### src/rtl/hollywood_pkg.sv
// Shared types and constants for the brute-force password generator.
// Holds the FSM state encoding, the word channel codes and the default character range.
package hollywood_pkg;

  typedef enum logic [2:0] {
    ST_IDLE  = 3'd0,
    ST_MGMT  = 3'd1,
    ST_DATA  = 3'd2,
    ST_DRAIN = 3'd3,
    ST_DONE  = 3'd4
  } gen_state_t;

  localparam logic CH_MGMT = 1'b1;
  localparam logic CH_DATA = 1'b0;

  localparam logic [7:0] DEF_CHAR_MIN = 8'h20;
  localparam logic [7:0] DEF_CHAR_MAX = 8'h7E;

endpackage

### src/rtl/hollywood_char_odometer.sv
// Byte odometer over CHAR_MIN..CHAR_MAX; byte 0 turns fastest.
// wrap is the carry out of the top byte, so it is only meaningful while inc is high.
module hollywood_char_odometer
  import hollywood_pkg::*;
#(
  parameter int         NUM_BYTES = 8,
  parameter logic [7:0] CHAR_MIN  = DEF_CHAR_MIN,
  parameter logic [7:0] CHAR_MAX  = DEF_CHAR_MAX
) (
  input  logic                   clk,
  input  logic                   reset,
  input  logic                   load,
  input  logic                   inc,
  output logic [8*NUM_BYTES-1:0] chars,
  output logic                   wrap
);

  logic [NUM_BYTES:0]   carry;
  logic [NUM_BYTES-1:0] at_max;

  assign carry[0] = inc;
  assign wrap     = carry[NUM_BYTES];

  for (genvar gi = 0; gi < NUM_BYTES; gi++) begin : g_byte
    logic [7:0] byte_q, byte_d;

    assign at_max[gi]      = (byte_q == CHAR_MAX);
    assign carry[gi+1]     = carry[gi] & at_max[gi];
    assign chars[8*gi +: 8] = byte_q;

    always_comb begin
      byte_d = byte_q;
      if (load) begin
        byte_d = CHAR_MIN;
      end else if (carry[gi]) begin
        byte_d = at_max[gi] ? CHAR_MIN : byte_q + 8'd1;
      end
    end

    always_ff @(posedge clk or posedge reset) begin
      if (reset) byte_q <= 8'd0;
      else       byte_q <= byte_d;
    end
  end

endmodule

### src/rtl/hollywood_password_gen.sv
// Streams every candidate password to the hash core as mgmt + NUM_WORDS data words,
// checks the core's hit pulse at the cycle matching each full candidate, and latches the result.
module hollywood_password_gen
  import hollywood_pkg::*;
#(
  parameter int         NUM_WORDS   = 4,
  parameter logic [7:0] CHAR_MIN    = DEF_CHAR_MIN,
  parameter logic [7:0] CHAR_MAX    = DEF_CHAR_MAX,
  parameter int         HIT_LATENCY = 2
) (
  input  logic                   clk,
  input  logic                   reset,
  input  logic                   start,
  output logic                   out_valid,
  output logic                   out_channel,
  output logic [15:0]            out_data,
  input  logic                   hit,
  output logic                   busy,
  output logic                   done,
  output logic                   found,
  output logic [16*NUM_WORDS-1:0] found_pw,
  output logic [31:0]            cand_count
);

  localparam int PW_W  = 16 * NUM_WORDS;
  localparam int IDX_W = (NUM_WORDS > 1) ? $clog2(NUM_WORDS) : 1;
  localparam logic [IDX_W-1:0] LAST_IDX = IDX_W'(NUM_WORDS - 1);

  gen_state_t             state_q, state_d;
  logic [IDX_W-1:0]       widx_q, widx_d;
  logic [PW_W-1:0]        shadow_q, shadow_d;
  logic [31:0]            shadow_idx_q, shadow_idx_d;
  logic [31:0]            issue_idx_q, issue_idx_d;
  logic [31:0]            cand_count_q, cand_count_d;
  logic [PW_W-1:0]        found_pw_q, found_pw_d;
  logic                   done_q, done_d;
  logic                   found_q, found_d;
  logic [HIT_LATENCY-1:0] arm_q, arm_d;

  logic            odo_load, odo_inc, odo_wrap, arm_in, check;
  logic [PW_W-1:0] cand;

  hollywood_char_odometer #(
    .NUM_BYTES(2 * NUM_WORDS),
    .CHAR_MIN (CHAR_MIN),
    .CHAR_MAX (CHAR_MAX)
  ) u_odometer (
    .clk  (clk),
    .reset(reset),
    .load (odo_load),
    .inc  (odo_inc),
    .chars(cand),
    .wrap (odo_wrap)
  );

  assign busy       = (state_q == ST_MGMT) || (state_q == ST_DATA) || (state_q == ST_DRAIN);
  assign check      = busy && arm_q[HIT_LATENCY-1];
  assign done       = done_q;
  assign found      = found_q;
  assign found_pw   = found_pw_q;
  assign cand_count = cand_count_q;

  always_comb begin
    state_d      = state_q;
    widx_d       = widx_q;
    shadow_d     = shadow_q;
    shadow_idx_d = shadow_idx_q;
    issue_idx_d  = issue_idx_q;
    cand_count_d = cand_count_q;
    found_pw_d   = found_pw_q;
    done_d       = done_q;
    found_d      = found_q;
    odo_load     = 1'b0;
    odo_inc      = 1'b0;
    arm_in       = 1'b0;
    out_valid    = 1'b0;
    out_channel  = CH_DATA;
    out_data     = 16'h0000;

    unique case (state_q)
      ST_IDLE, ST_DONE: begin
        if (start) begin
          state_d      = ST_MGMT;
          odo_load     = 1'b1;
          done_d       = 1'b0;
          found_d      = 1'b0;
          cand_count_d = 32'd0;
          issue_idx_d  = 32'd0;
        end
      end
      ST_MGMT: begin
        out_valid   = 1'b1;
        out_channel = CH_MGMT;
        widx_d      = '0;
        state_d     = ST_DATA;
      end
      ST_DATA: begin
        out_valid = 1'b1;
        out_data  = cand[{widx_q, 4'b0000} +: 16];
        if (widx_q == LAST_IDX) begin
          // Candidate fully sent: freeze it for the pending check, then step the odometer.
          shadow_d     = cand;
          shadow_idx_d = issue_idx_q;
          issue_idx_d  = (issue_idx_q == 32'hFFFF_FFFF) ? issue_idx_q : issue_idx_q + 32'd1;
          arm_in       = 1'b1;
          odo_inc      = 1'b1;
          state_d      = odo_wrap ? ST_DRAIN : ST_MGMT;
        end else begin
          widx_d = widx_q + 1'b1;
        end
      end
      ST_DRAIN: begin
      end
      default: state_d = ST_IDLE;
    endcase

    // The checked cycle overrides whatever framing step was about to happen.
    if (check) begin
      cand_count_d = shadow_idx_q;
      if (hit) begin
        found_pw_d = shadow_q;
        found_d    = 1'b1;
        done_d     = 1'b1;
        state_d    = ST_DONE;
      end else if (state_q == ST_DRAIN) begin
        found_d = 1'b0;
        done_d  = 1'b1;
        state_d = ST_DONE;
      end
    end

    arm_d = odo_load ? '0 : HIT_LATENCY'({arm_q, arm_in});
  end

  always_ff @(posedge clk or posedge reset) begin
    if (reset) begin
      state_q      <= ST_IDLE;
      widx_q       <= '0;
      shadow_q     <= '0;
      shadow_idx_q <= 32'd0;
      issue_idx_q  <= 32'd0;
      cand_count_q <= 32'd0;
      found_pw_q   <= '0;
      done_q       <= 1'b0;
      found_q      <= 1'b0;
      arm_q        <= '0;
    end else begin
      state_q      <= state_d;
      widx_q       <= widx_d;
      shadow_q     <= shadow_d;
      shadow_idx_q <= shadow_idx_d;
      issue_idx_q  <= issue_idx_d;
      cand_count_q <= cand_count_d;
      found_pw_q   <= found_pw_d;
      done_q       <= done_d;
      found_q      <= found_d;
      arm_q        <= arm_d;
    end
  end

endmodule
### config.mk
export PLATFORM = asap7
export DESIGN_NAME = hollywood_password_gen
export DESIGN_NICKNAME = d
export VERILOG_FILES = /design/src/rtl/hollywood_pkg.sv /design/src/rtl/hollywood_char_odometer.sv /design/src/rtl/hollywood_password_gen.sv
export SDC_FILE = /design/constraint.sdc
export NUM_CORES = 1
export LEC_CHECK = 0
export ABC_AREA = 1
export ABC_CLOCK_PERIOD_IN_PS = 3170
export BUFFER_PORTS_ARGS = -buffer_cell BUFx2_ASAP7_75t_R
export CORE_MARGIN = 2.5
export CORE_UTILIZATION = 55
export CORNER = WC
export CTS_BUF_LIST = BUFx4_ASAP7_75t_R BUFx8_ASAP7_75t_R
export CTS_CLUSTER_DIAMETER = 15
export CTS_CLUSTER_SIZE = 25
export DETAILED_ROUTE_END_ITERATION = 6
export PLACE_DENSITY = 0.72
export SYNTH_ARGS = -nofsm -noshare
export SYNTH_HDL_FRONTEND = slang
export SYNTH_HIERARCHICAL = 1
export SYNTH_MINIMUM_KEEP_SIZE = 0
export SYNTH_SLANG_ARGS = --single-unit
### constraint.sdc
# times in ps, capacitances in fF
create_clock -name clk -period 3170 [get_ports clk]
set_input_delay 158.5 -clock clk [delete_from_list [all_inputs] [get_ports clk]]
set_output_delay 158.5 -clock clk [all_outputs]
set_load 3 [all_outputs]
==> results of run 1 <==
[placed cells by master, fill, tap and decap left out, types with 2 or more instances in the layout]
cell type	Yosys	routed
AND3x1	110	110
BUFx2	104	129
AO32x1	35	35
AND2x2	23	23
XNOR2x2	6	6
NOR2x2	13	13
OAI22x1	15	15
TIEHIx1	2	297
AND4x1	14	14
OAI21x1	77	77
XOR2x2	29	29
BUFx4	1	3
BUFx3	14	7
NAND2x2	15	15
BUFx8	1	12
OR3x1	25	25
OA21x2	97	97
INVx2	24	25
INVx1	283	280
INVx3	2	3
OA211x2	3	3
OR2x2	3	3
NOR2x1	170	170
NAND2x1	124	124
AO21x1	196	196
BUFx16f	0	2
OR4x1	3	3
NOR3x1	5	5
NAND3x1	14	14
AOI21x1	17	17
NAND3x2	12	12
INVx4	2	4
AO22x1	2	2
DFFASRHQNx1	297	297
[power by group through the flow]
stage                     combinational, uW  sequential [uW]  clock [uW]
after global routing                    181              125        38.9
after floorplan                         147              122           0
after detailed placement                169              126           0
after CTS                               170              123        36.7
final                                   171              123        36.2
after global placement                  168              125           0
[worst max-delay path: stages, from the launching register on]
cell and delay [ps]:
DFFASRHQNx1 186, NOR2x1 154, AND2x4 92, INVx1 46, NOR3x1 41, NAND2x2 31, OAI21x1 75, NAND2x2 139
NAND2x1 39, OAI21x1 19
[path summary, 6_finish.rpt]
| path | slack [ps] | depth (start not counted) | start | endpoint |
|---|---|---|---|---|
| worst max-delay path | 2290 | 9 | widx_q[1] | u_odometer/g_byte[5].byte_q[7] |
| worst min-delay path | 56 | 2 | hit | found |
| worst max register to register | 2290 | 9 | widx_q[1] | u_odometer/g_byte[5].byte_q[7] |
| worst min register to register | 79 | 1 | arm_q[0] | arm_q[1] |
| max in group asynchronous | 2812 | 3 | reset | cand_count[16] |
| min in group asynchronous | 69 | 2 | reset | u_odometer/g_byte[3].byte_q[2] |
[sequential cells by signal, summed over array words and instances, names as in the netlist, 3 cells and up]
signal and flops:
cand_count 32, found_pw 64, issue_idx_q 32, shadow_idx_q 32
shadow_q 64, state_q 3, u_odometer/g_byte.byte_q 64
[through the flow]
step / total power (uW) / utilization [%] / setup slack (ps) / cell area (sq um)
3_5_place_dp: 295 / 60.1 / 2318 / 258
6_report: 331 / 60.8 / 2290 / 261
2_1_floorplan: 269 / - / 1882 / 255
5_1_grt: 344 / 60.8 / 2273 / 261
4_1_cts: 330 / 60.7 / 2307 / 260
3_3_place_gp: 293 / 60.1 / 2339 / 258
[layer usage]
metal	GRT usage, %	vias to the layer above	wire [um]
M1	-	5883	-
M2	21.9	8951	1910
M3	16.4	1026	2280
M4	2.29	103	606
M5	1.17	0	98
M6	0	0	0
M7	0	-	0
[kinds of logic (layout without fill, tap and decap cells)]
group / count (synthesis) / after routing / synth area share, %
AND/OR/NAND/NOR: 533 / 533 / 21.7
buffers and inverters: 447 / 469 / 10.7
AO/OA/AOI/OAI: 443 / 443 / 18.7
flip-flops: 297 / 297 / 46.6
XOR/XNOR: 35 / 35 / 2.32
other: 2 / 297 / 0.0362
[layout make-up]
type / count / area, sq um / share of cell area (%)
Clock buffer: 15 / 2.41 / 0.922
Clock inverter: 1 / 0.0583 / 0.0224
Tap cell: 152 / 4.43 / 1.70
Inverter: 313 / 14.4 / 5.53
Multi-Input combinational cell: 1011 / 103 / 39.5
Sequential cell: 297 / 113 / 43.1
Timing Repair Buffer: 140 / 10.9 / 4.19
Tie cell: 297 / 13.0 / 4.98
==> flow_summary.json, run 1 <==
{
  "wirelength_um": 4900,
  "synth_top_area_share_pct": 46.6,
  "ys_async_sr_fraction_pct": 100,
  "cts.sinks": 297,
  "synth.area.top_cells": "DFFASRHQNx1 (47%), AO21x1 (7.1%), NOR2x1 (6.2%), INVx1 (5.1%), NAND2x1 (4.5%)",
  "whs_ps": 56.4,
  "fin_setup_tns_ps": 0,
  "final_max_slew_viol_count": 0,
  "cts_buffer_depth": 3,
  "p_seq_share_pct": 37.3,
  "postCtsSetupBuffers": 0,
  "ys_seq_elements": 297,
  "hold_viol": 0,
  "core_sq_um": 429,
  "overflow": 0,
  "viasPerCell": 7.17,
  "p_int_uw": 185,
  "dr.pass1.iters": 3,
  "endpoint_kind": "register",
  "place_congestion": 0.582,
  "cp-start-kind": "register",
  "postSynthCellCount": 1757,
  "combPwrFrac_pct": 51.8,
  "vias": 15963,
  "outcome": "finished clean",
  "cts_inserted_buffers": 15,
  "period_share_pct": 27.8,
  "avgSynthCellArea_sq_um": 0.138,
  "die_h_um": 26.0,
  "vdd_ir_drop_max_mv": 0.657,
  "area_delta_synth_final_pct": 7.99,
  "clk_pin_slew_ps": 45,
  "synth_most_common_cell": "DFFASRHQNx1",
  "drt_iter0_markers": 403,
  "cts_tree": "built",
  "power.share.switching_pct": 43.4,
  "ios": 121,
  "num_antenna_cells": 0,
  "ys_warn_count": 33,
  "track_usage_pct": 8.53,
  "drv_cap": 0,
  "clockRootBuffer": "BUFx4",
  "max_freq_mhz": 1140,
  "ys_seq_area_share_pct": 46.6,
  "p_leak_uw": 2.44,
  "hold_buffers": 0,
  "hp-class": "input pin to register",
  "dp_cells": 2208,
  "drt_drc_violations_left": 0,
  "die-area_sq_um": 674,
  "htreeDepth": 1,
  "initial_core_util_pct": 56.3,
  "clock_skew_ps": 14.7,
  "arrival_ps": 977,
  "crit_type": "register to register",
  "layout-drive-gt1-share_pct": 18.9,
  "required_ps": 3267,
  "power_switching_uw": 144,
  "port_buffers": 120,
  "worstMarginPinSlew_ps": 293,
  "worstPathMaxFanout": 24,
  "clk_latency_ps": 140,
  "wl_per_cell_um": 2.20,
  "synth_common_cells": "DFFASRHQNx1 (297), INVx1 (283), AO21x1 (196)",
  "fin_nets": 2079,
  "fillers": 2366,
  "ys_types": 41,
  "finalSetupViolations": 0,
  "yosys.area.top_type": "DFFASRHQNx1",
  "slew_headroom_pct": 8.55,
  "netlist_area_sq_um": 242,
  "post-dp-hpwl_um": 3630,
  "grt_pass1_wl_um": 7660,
  "synthFlopType": "DFFASRHQNx1",
  "grt_pass1_vias": 14026,
  "period_minus_slack_ps": 880,
  "powerDensity_nw_per_um2": 1270,
  "antenna_left": 0,
  "pwr-share-clk_pct": 10.9,
  "rsz0062_at_grt": "no",
  "grt_max_degree": 86,
  "ctsResizeCount": 0,
  "die_x_um": 26.0,
  "final_cells": 2226,
  "rows": 76
}
Power figures use the tool's default switching activity.
==> run 2: changes to the inputs <==
--- a/config.mk
+++ b/config.mk
@@ -6,7 +6,7 @@
 export NUM_CORES = 1
 export LEC_CHECK = 0
 export ABC_AREA = 1
-export ABC_CLOCK_PERIOD_IN_PS = 3170
+export ABC_CLOCK_PERIOD_IN_PS = 922
 export BUFFER_PORTS_ARGS = -buffer_cell BUFx2_ASAP7_75t_R
 export CORE_MARGIN = 2.5
 export CORE_UTILIZATION = 55
==> constraint.sdc (replaced) <==
# times in ps, capacitances in fF
create_clock -name clk -period 922 [get_ports clk]
set_input_delay 46.1 -clock clk [delete_from_list [all_inputs] [get_ports clk]]
set_output_delay 46.1 -clock clk [all_outputs]
set_load 3 [all_outputs]
==> run 2 against run 1 <==
  * Highest routed layer unchanged
  * Via count fell by 0.45%
  * Critical path type unchanged
  * Worst setup slack got worse by 2100 ps
  * Clock power grew to 3.5 times the previous value
  * The run now ends with slew limit unresolved
==> flow_summary.json, run 2 (synthesis gave the netlist of run 1 again) <==
{
  "port_buffers": 120,
  "die_h_um": 26.0,
  "clk_pin_slew_ps": 41,
  "powerDensity_nw_per_um2": 4310,
  "cts_buffer_depth": 3,
  "clockRootBuffer": "BUFx4",
  "dr.pass1.iters": 4,
  "ctsResizeCount": 0,
  "worstMarginPinSlew_ps": 330,
  "final_max_slew_viol_count": 22,
  "r2r_end": "u_odometer/g_byte[6].byte_q[6]",
  "area_delta_synth_final_pct": 8.19,
  "initial_core_util_pct": 56.3,
  "hp-class": "input pin to register",
  "clk_latency_ps": 143,
  "period_minus_slack_ps": 767,
  "fin_setup_tns_ps": 0,
  "drt_drc_violations_left": 0,
  "required_ps": 1025,
  "clock_skew_ps": 12.6,
  "cts_tree": "built",
  "post-dp-hpwl_um": 3560,
  "p_total_uw": 1130,
  "antenna_left": 0,
  "ios": 121,
  "postLayoutCellArea_sq_um": 261,
  "finish.utilization_pct": 61.0,
  "drv_cap": 0,
  "layout-drive-gt1-share_pct": 19.3,
  "arrival_ps": 870,
  "track_usage_pct": 8.51,
  "grt_pass1_wl_um": 7660,
  "crit_end": "u_odometer/g_byte[6].byte_q[6]",
  "crit_type": "register to register",
  "die-area_sq_um": 674,
  "grt_max_degree": 104,
  "htreeDepth": 1,
  "slew_headroom_pct": -3.27,
  "p_leak_uw": 2.44,
  "hold_viol": 0,
  "rows": 76,
  "placed_area_sq_um": 258,
  "reg2reg_from": "widx_q[1]",
  "cp-start-kind": "register",
  "vias": 15891,
  "endpoint_kind": "register",
  "wl_per_cell_um": 2.18,
  "overflow": 0,
  "wirelength_um": 4880,
  "num_antenna_cells": 0,
  "grt_pass1_vias": 13919,
  "mostFrequentLayoutCells": "DFFASRHQNx1 (297), TIEHIx1 (297), INVx1 (280), AO21x1 (196), NOR2x1 (170)",
  "startpoint": "widx_q[1]",
  "period_share_pct": 83.2,
  "cts_inserted_buffers": 15,
  "cts.sinks": 297,
  "core_sq_um": 429,
  "worstPathMaxFanout": 24,
  "reg2reg_slack_ps": 155,
  "rsz0062_at_grt": "no",
  "finalSetupViolations": 0,
  "vdd_ir_drop_max_mv": 2.38,
  "violations": "slew limit",
  "reg2reg_depth": 9,
  "drt_iter0_markers": 486,
  "die_x_um": 26.0,
  "outcome": "complete, but fails checks",
  "max_freq_mhz": 1300,
  "place_congestion": 0.576,
  "fin_nets": 2088,
  "viasPerCell": 7.11
}
run 2: what timing repair did:
action	4_1_cts	5_1_grt
setup endpoints to repair	0	0
endpoints found under the hold margin	105	2
setup buffers	0	0
hold buffers	10	1
run 2: area by class of cell:
| cell class | count | area (sq um) |
|---|---|---|
| fillers | 2358 | 167 |
| inverters | 313 | 14.5 |
| multi-input cells | 1011 | 103 |
| well taps | 152 | 4.43 |
| repair buffers | 149 | 11.3 |
| clock buffers | 15 | 2.41 |
| clock inverters | 2 | 0.131 |
| flip-flops and latches | 297 | 113 |
| tie cells | 297 | 13.0 |
run 2: worst min path at each step:
stage	cells past startpoint	startpoint	endpoint	slack (ps)
global placement	1	arm_q[0]	arm_q[1]	79
floorplan	2	start	state_q[2]	64
finish	6	start	arm_q[1]	12
detailed placement	1	arm_q[0]	arm_q[1]	78
CTS	6	start	arm_q[1]	4
global route	6	start	arm_q[1]	5
run 2: critical path: stages (launching register included):
cell	delay (ps)
DFFASRHQNx1	181
NOR2x1	65
AND2x4	66
INVx1	46
NOR3x1	41
NAND2x2	31
OAI21x1	76
NAND2x2	148
OAI21x1	42
OAI21x1	18
run 2: power by group:
| part | leakage (uW) | internal [uW] | switching (uW) |
|---|---|---|---|
| combinational | 1.78 | 229 | 348 |
| sequential | 0.611 | 361 | 60.7 |
| clock | 0.0463 | 40.0 | 85.7 |
run 2: layer usage:
layer	GRT usage [%]	vias up	routed length, um
M1	-	5902	-
M2	22.3	8886	1990
M3	15.9	1009	2220
M4	2.28	94	568
M5	1.21	0	103
M6	0	0	0
M7	0	-	0
run 2: metrics by stage:
stage	setup slack [ps]	std cells	hold WS, ps
final	155	2236	11.8
after floorplan	325	2052	64.1
after global routing	129	2236	4.79
after CTS	168	2235	4.43
after detailed placement	176	2208	78.3
after global placement	194	2208	79.1
==> run 3: changes to the inputs <==
--- a/config.mk
+++ b/config.mk
@@ -6,7 +6,7 @@
 export NUM_CORES = 1
 export LEC_CHECK = 0
 export ABC_AREA = 1
-export ABC_CLOCK_PERIOD_IN_PS = 922
+export ABC_CLOCK_PERIOD_IN_PS = 707
 export BUFFER_PORTS_ARGS = -buffer_cell BUFx2_ASAP7_75t_R
 export CORE_MARGIN = 2.5
 export CORE_UTILIZATION = 55
==> constraint.sdc (replaced) <==
# times in ps, capacitances in fF
create_clock -name clk -period 707 [get_ports clk]
set_input_delay 35.35 -clock clk [delete_from_list [all_inputs] [get_ports clk]]
set_output_delay 35.35 -clock clk [all_outputs]
set_load 3 [all_outputs]
==> run 3 against run 2 <==
  * Count of clock-buffer cells in the layout did not move
  * Global-route usage rose by 0.080 points
  * Critical path depth decreased by 4
  * Final area grew 0.24%
  * The flow now finishes without violations
  * Clock skew fell by 1.7 ps
  * Largest cell class unchanged
  * Sequential power up 30%
  * Register-to-register slack got worse by 73 ps
  * Critical path type is now register to output pin
  * Highest routed layer unchanged
==> flow_summary.json, run 3 (synthesis gave the netlist of run 1 again) <==
{
  "crit_type": "register to output pin",
  "wirelength_um": 4910,
  "die-area_sq_um": 674,
  "die_h_um": 26.0,
  "clock_skew_ps": 10.9,
  "multiInputGateArea_sq_um": 103,
  "worstMarginPinSlew_ps": 301,
  "grt_pass1_vias": 14035,
  "track_usage_pct": 8.59,
  "drt_drc_violations_left": 0,
  "core_sq_um": 429,
  "htreeDepth": 1,
  "grt_pass1_wl_um": 7720,
  "cts.sinks": 297,
  "outcome": "finished clean",
  "reg2reg_from": "state_q[1]",
  "final_max_slew_viol_count": 0,
  "period_share_pct": 96.2,
  "fillers": 2287,
  "clockRootBuffer": "BUFx4",
  "postCtsSetupBuffers": 0,
  "reg2reg_depth": 8,
  "post-dp-hpwl_um": 3640,
  "rows": 76,
  "wl_per_cell_um": 2.19,
  "hold_viol": 0,
  "ios": 121,
  "max_freq_mhz": 1470,
  "dr.pass1.iters": 4,
  "rsz0062_at_grt": "no",
  "r2r_end": "u_odometer/g_byte[2].byte_q[0]",
  "cts_buffer_depth": 3,
  "cts_tree": "built",
  "clk_latency_ps": 136,
  "period_minus_slack_ps": 680,
  "drv_cap": 0,
  "port_buffers": 120,
  "cpMaxStageDelayCell": "INVx2",
  "vdd_ir_drop_max_mv": 2.60,
  "worstPathMaxFanout": 35,
  "vias": 16053,
  "die_x_um": 26.0,
  "max_stage_delay_ps": 126,
  "worstPathCellList": "BUFx2, INVx2, OA21x2, OA21x2, BUFx2",
  "reg2reg_slack_ps": 82,
  "antenna_left": 0,
  "critPathBufInv": 3,
  "layout-drive-gt1-share_pct": 19.6,
  "grt_max_degree": 85,
  "clk_pin_slew_ps": 41,
  "endpoint_kind": "output pin",
  "initial_core_util_pct": 56.3,
  "fin_nets": 2097,
  "mostFrequentLayoutCells": "DFFASRHQNx1 (297), TIEHIx1 (297), INVx1 (280), AO21x1 (196), NOR2x1 (170)",
  "cts_inserted_buffers": 15,
  "ff_latch_area_sq_um": 113,
  "finalSetupViolations": 0,
  "cp-start-kind": "register",
  "num_antenna_cells": 0,
  "finish.utilization_pct": 61.1,
  "area_delta_synth_final_pct": 8.45,
  "p_leak_uw": 2.45,
  "required_ps": 672,
  "hp-class": "input pin to asynchronous set/reset pin",
  "viasPerCell": 7.15,
  "place_congestion": 0.588,
  "overflow": 0,
  "powerDensity_nw_per_um2": 5620,
  "slew_headroom_pct": 5.84,
  "arrival_ps": 645,
  "fin_setup_tns_ps": 0,
  "drt_iter0_markers": 533,
  "path_delay_family": "buffers and inverters"
}
## run 3: cell types whose count changed in the layout (fill, tap and decap cells not counted)
cell	before	now
BUFx2	141	147
BUFx3	1	3
BUFx5	3	5
BUFx6f	4	3
INVx3	4	3
## run 3: metal layers
layer | wire length (um) | global-route usage (%)
M2 | 1930 | 22.4
M3 | 2290 | 16.3
M4 | 593 | 2.12
M5 | 96 | 1.19
M6 | 0 | 0
M7 | 0 | 0
## run 3: worst max path at each step
stage / startpoint / endpoint / slack [ps] / cells after the start
finish: widx_q[0] / out_data[2] / 27 / 5
global route: widx_q[0] / out_data[2] / 3 / 5
CTS: widx_q[0] / out_data[2] / 29 / 5
detailed placement: state_q[1] / u_odometer/g_byte[2].byte_q[0] / 102 / 8
global placement: state_q[1] / u_odometer/g_byte[2].byte_q[0] / 107 / 8
floorplan: reset / arm_q[0] / 121 / 1
## run 3: metrics by stage
step / cell area (sq um) / instances / total power [uW] / setup WS [ps] / hold WS (ps)
finish: 262 / 2244 / 1470 / 26.8 / 13.0
global route: 262 / 2244 / 1530 / 3.49 / 7.11
detailed placement: 259 / 2217 / 1320 / 102 / 74.0
global placement: 259 / 2217 / 1310 / 107 / 72.8
floorplan: 255 / 2052 / 1200 / 121 / 53.3
CTS: 262 / 2243 / 1480 / 29.3 / 1.83
## run 3: final cells by class
class	instances	area share [%]
Sequential cell	297	43.0
Multi-Input combinational cell	1011	39.3
Inverter	313	5.52
Tie cell	297	4.96
Timing Repair Buffer	158	4.58
Tap cell	152	1.69
Clock buffer	15	0.918
Clock inverter	1	0.0223
## run 3: repair_timing
action                                 in CTS  in global routing
endpoints found under the hold margin     107                  1
resized for setup                           0                  0
hold buffers                               10                  1
## run 3: report_power, final
group          switching (uW)  total (uW)  internal [uW]
logic                     460         763            301
registers                76.2         548            471
clock network             110         161           51.8
## run 3: worst min-delay path: cells and delay by family
family | cells | cell delay [ps]
buf+inv | 5 | 147
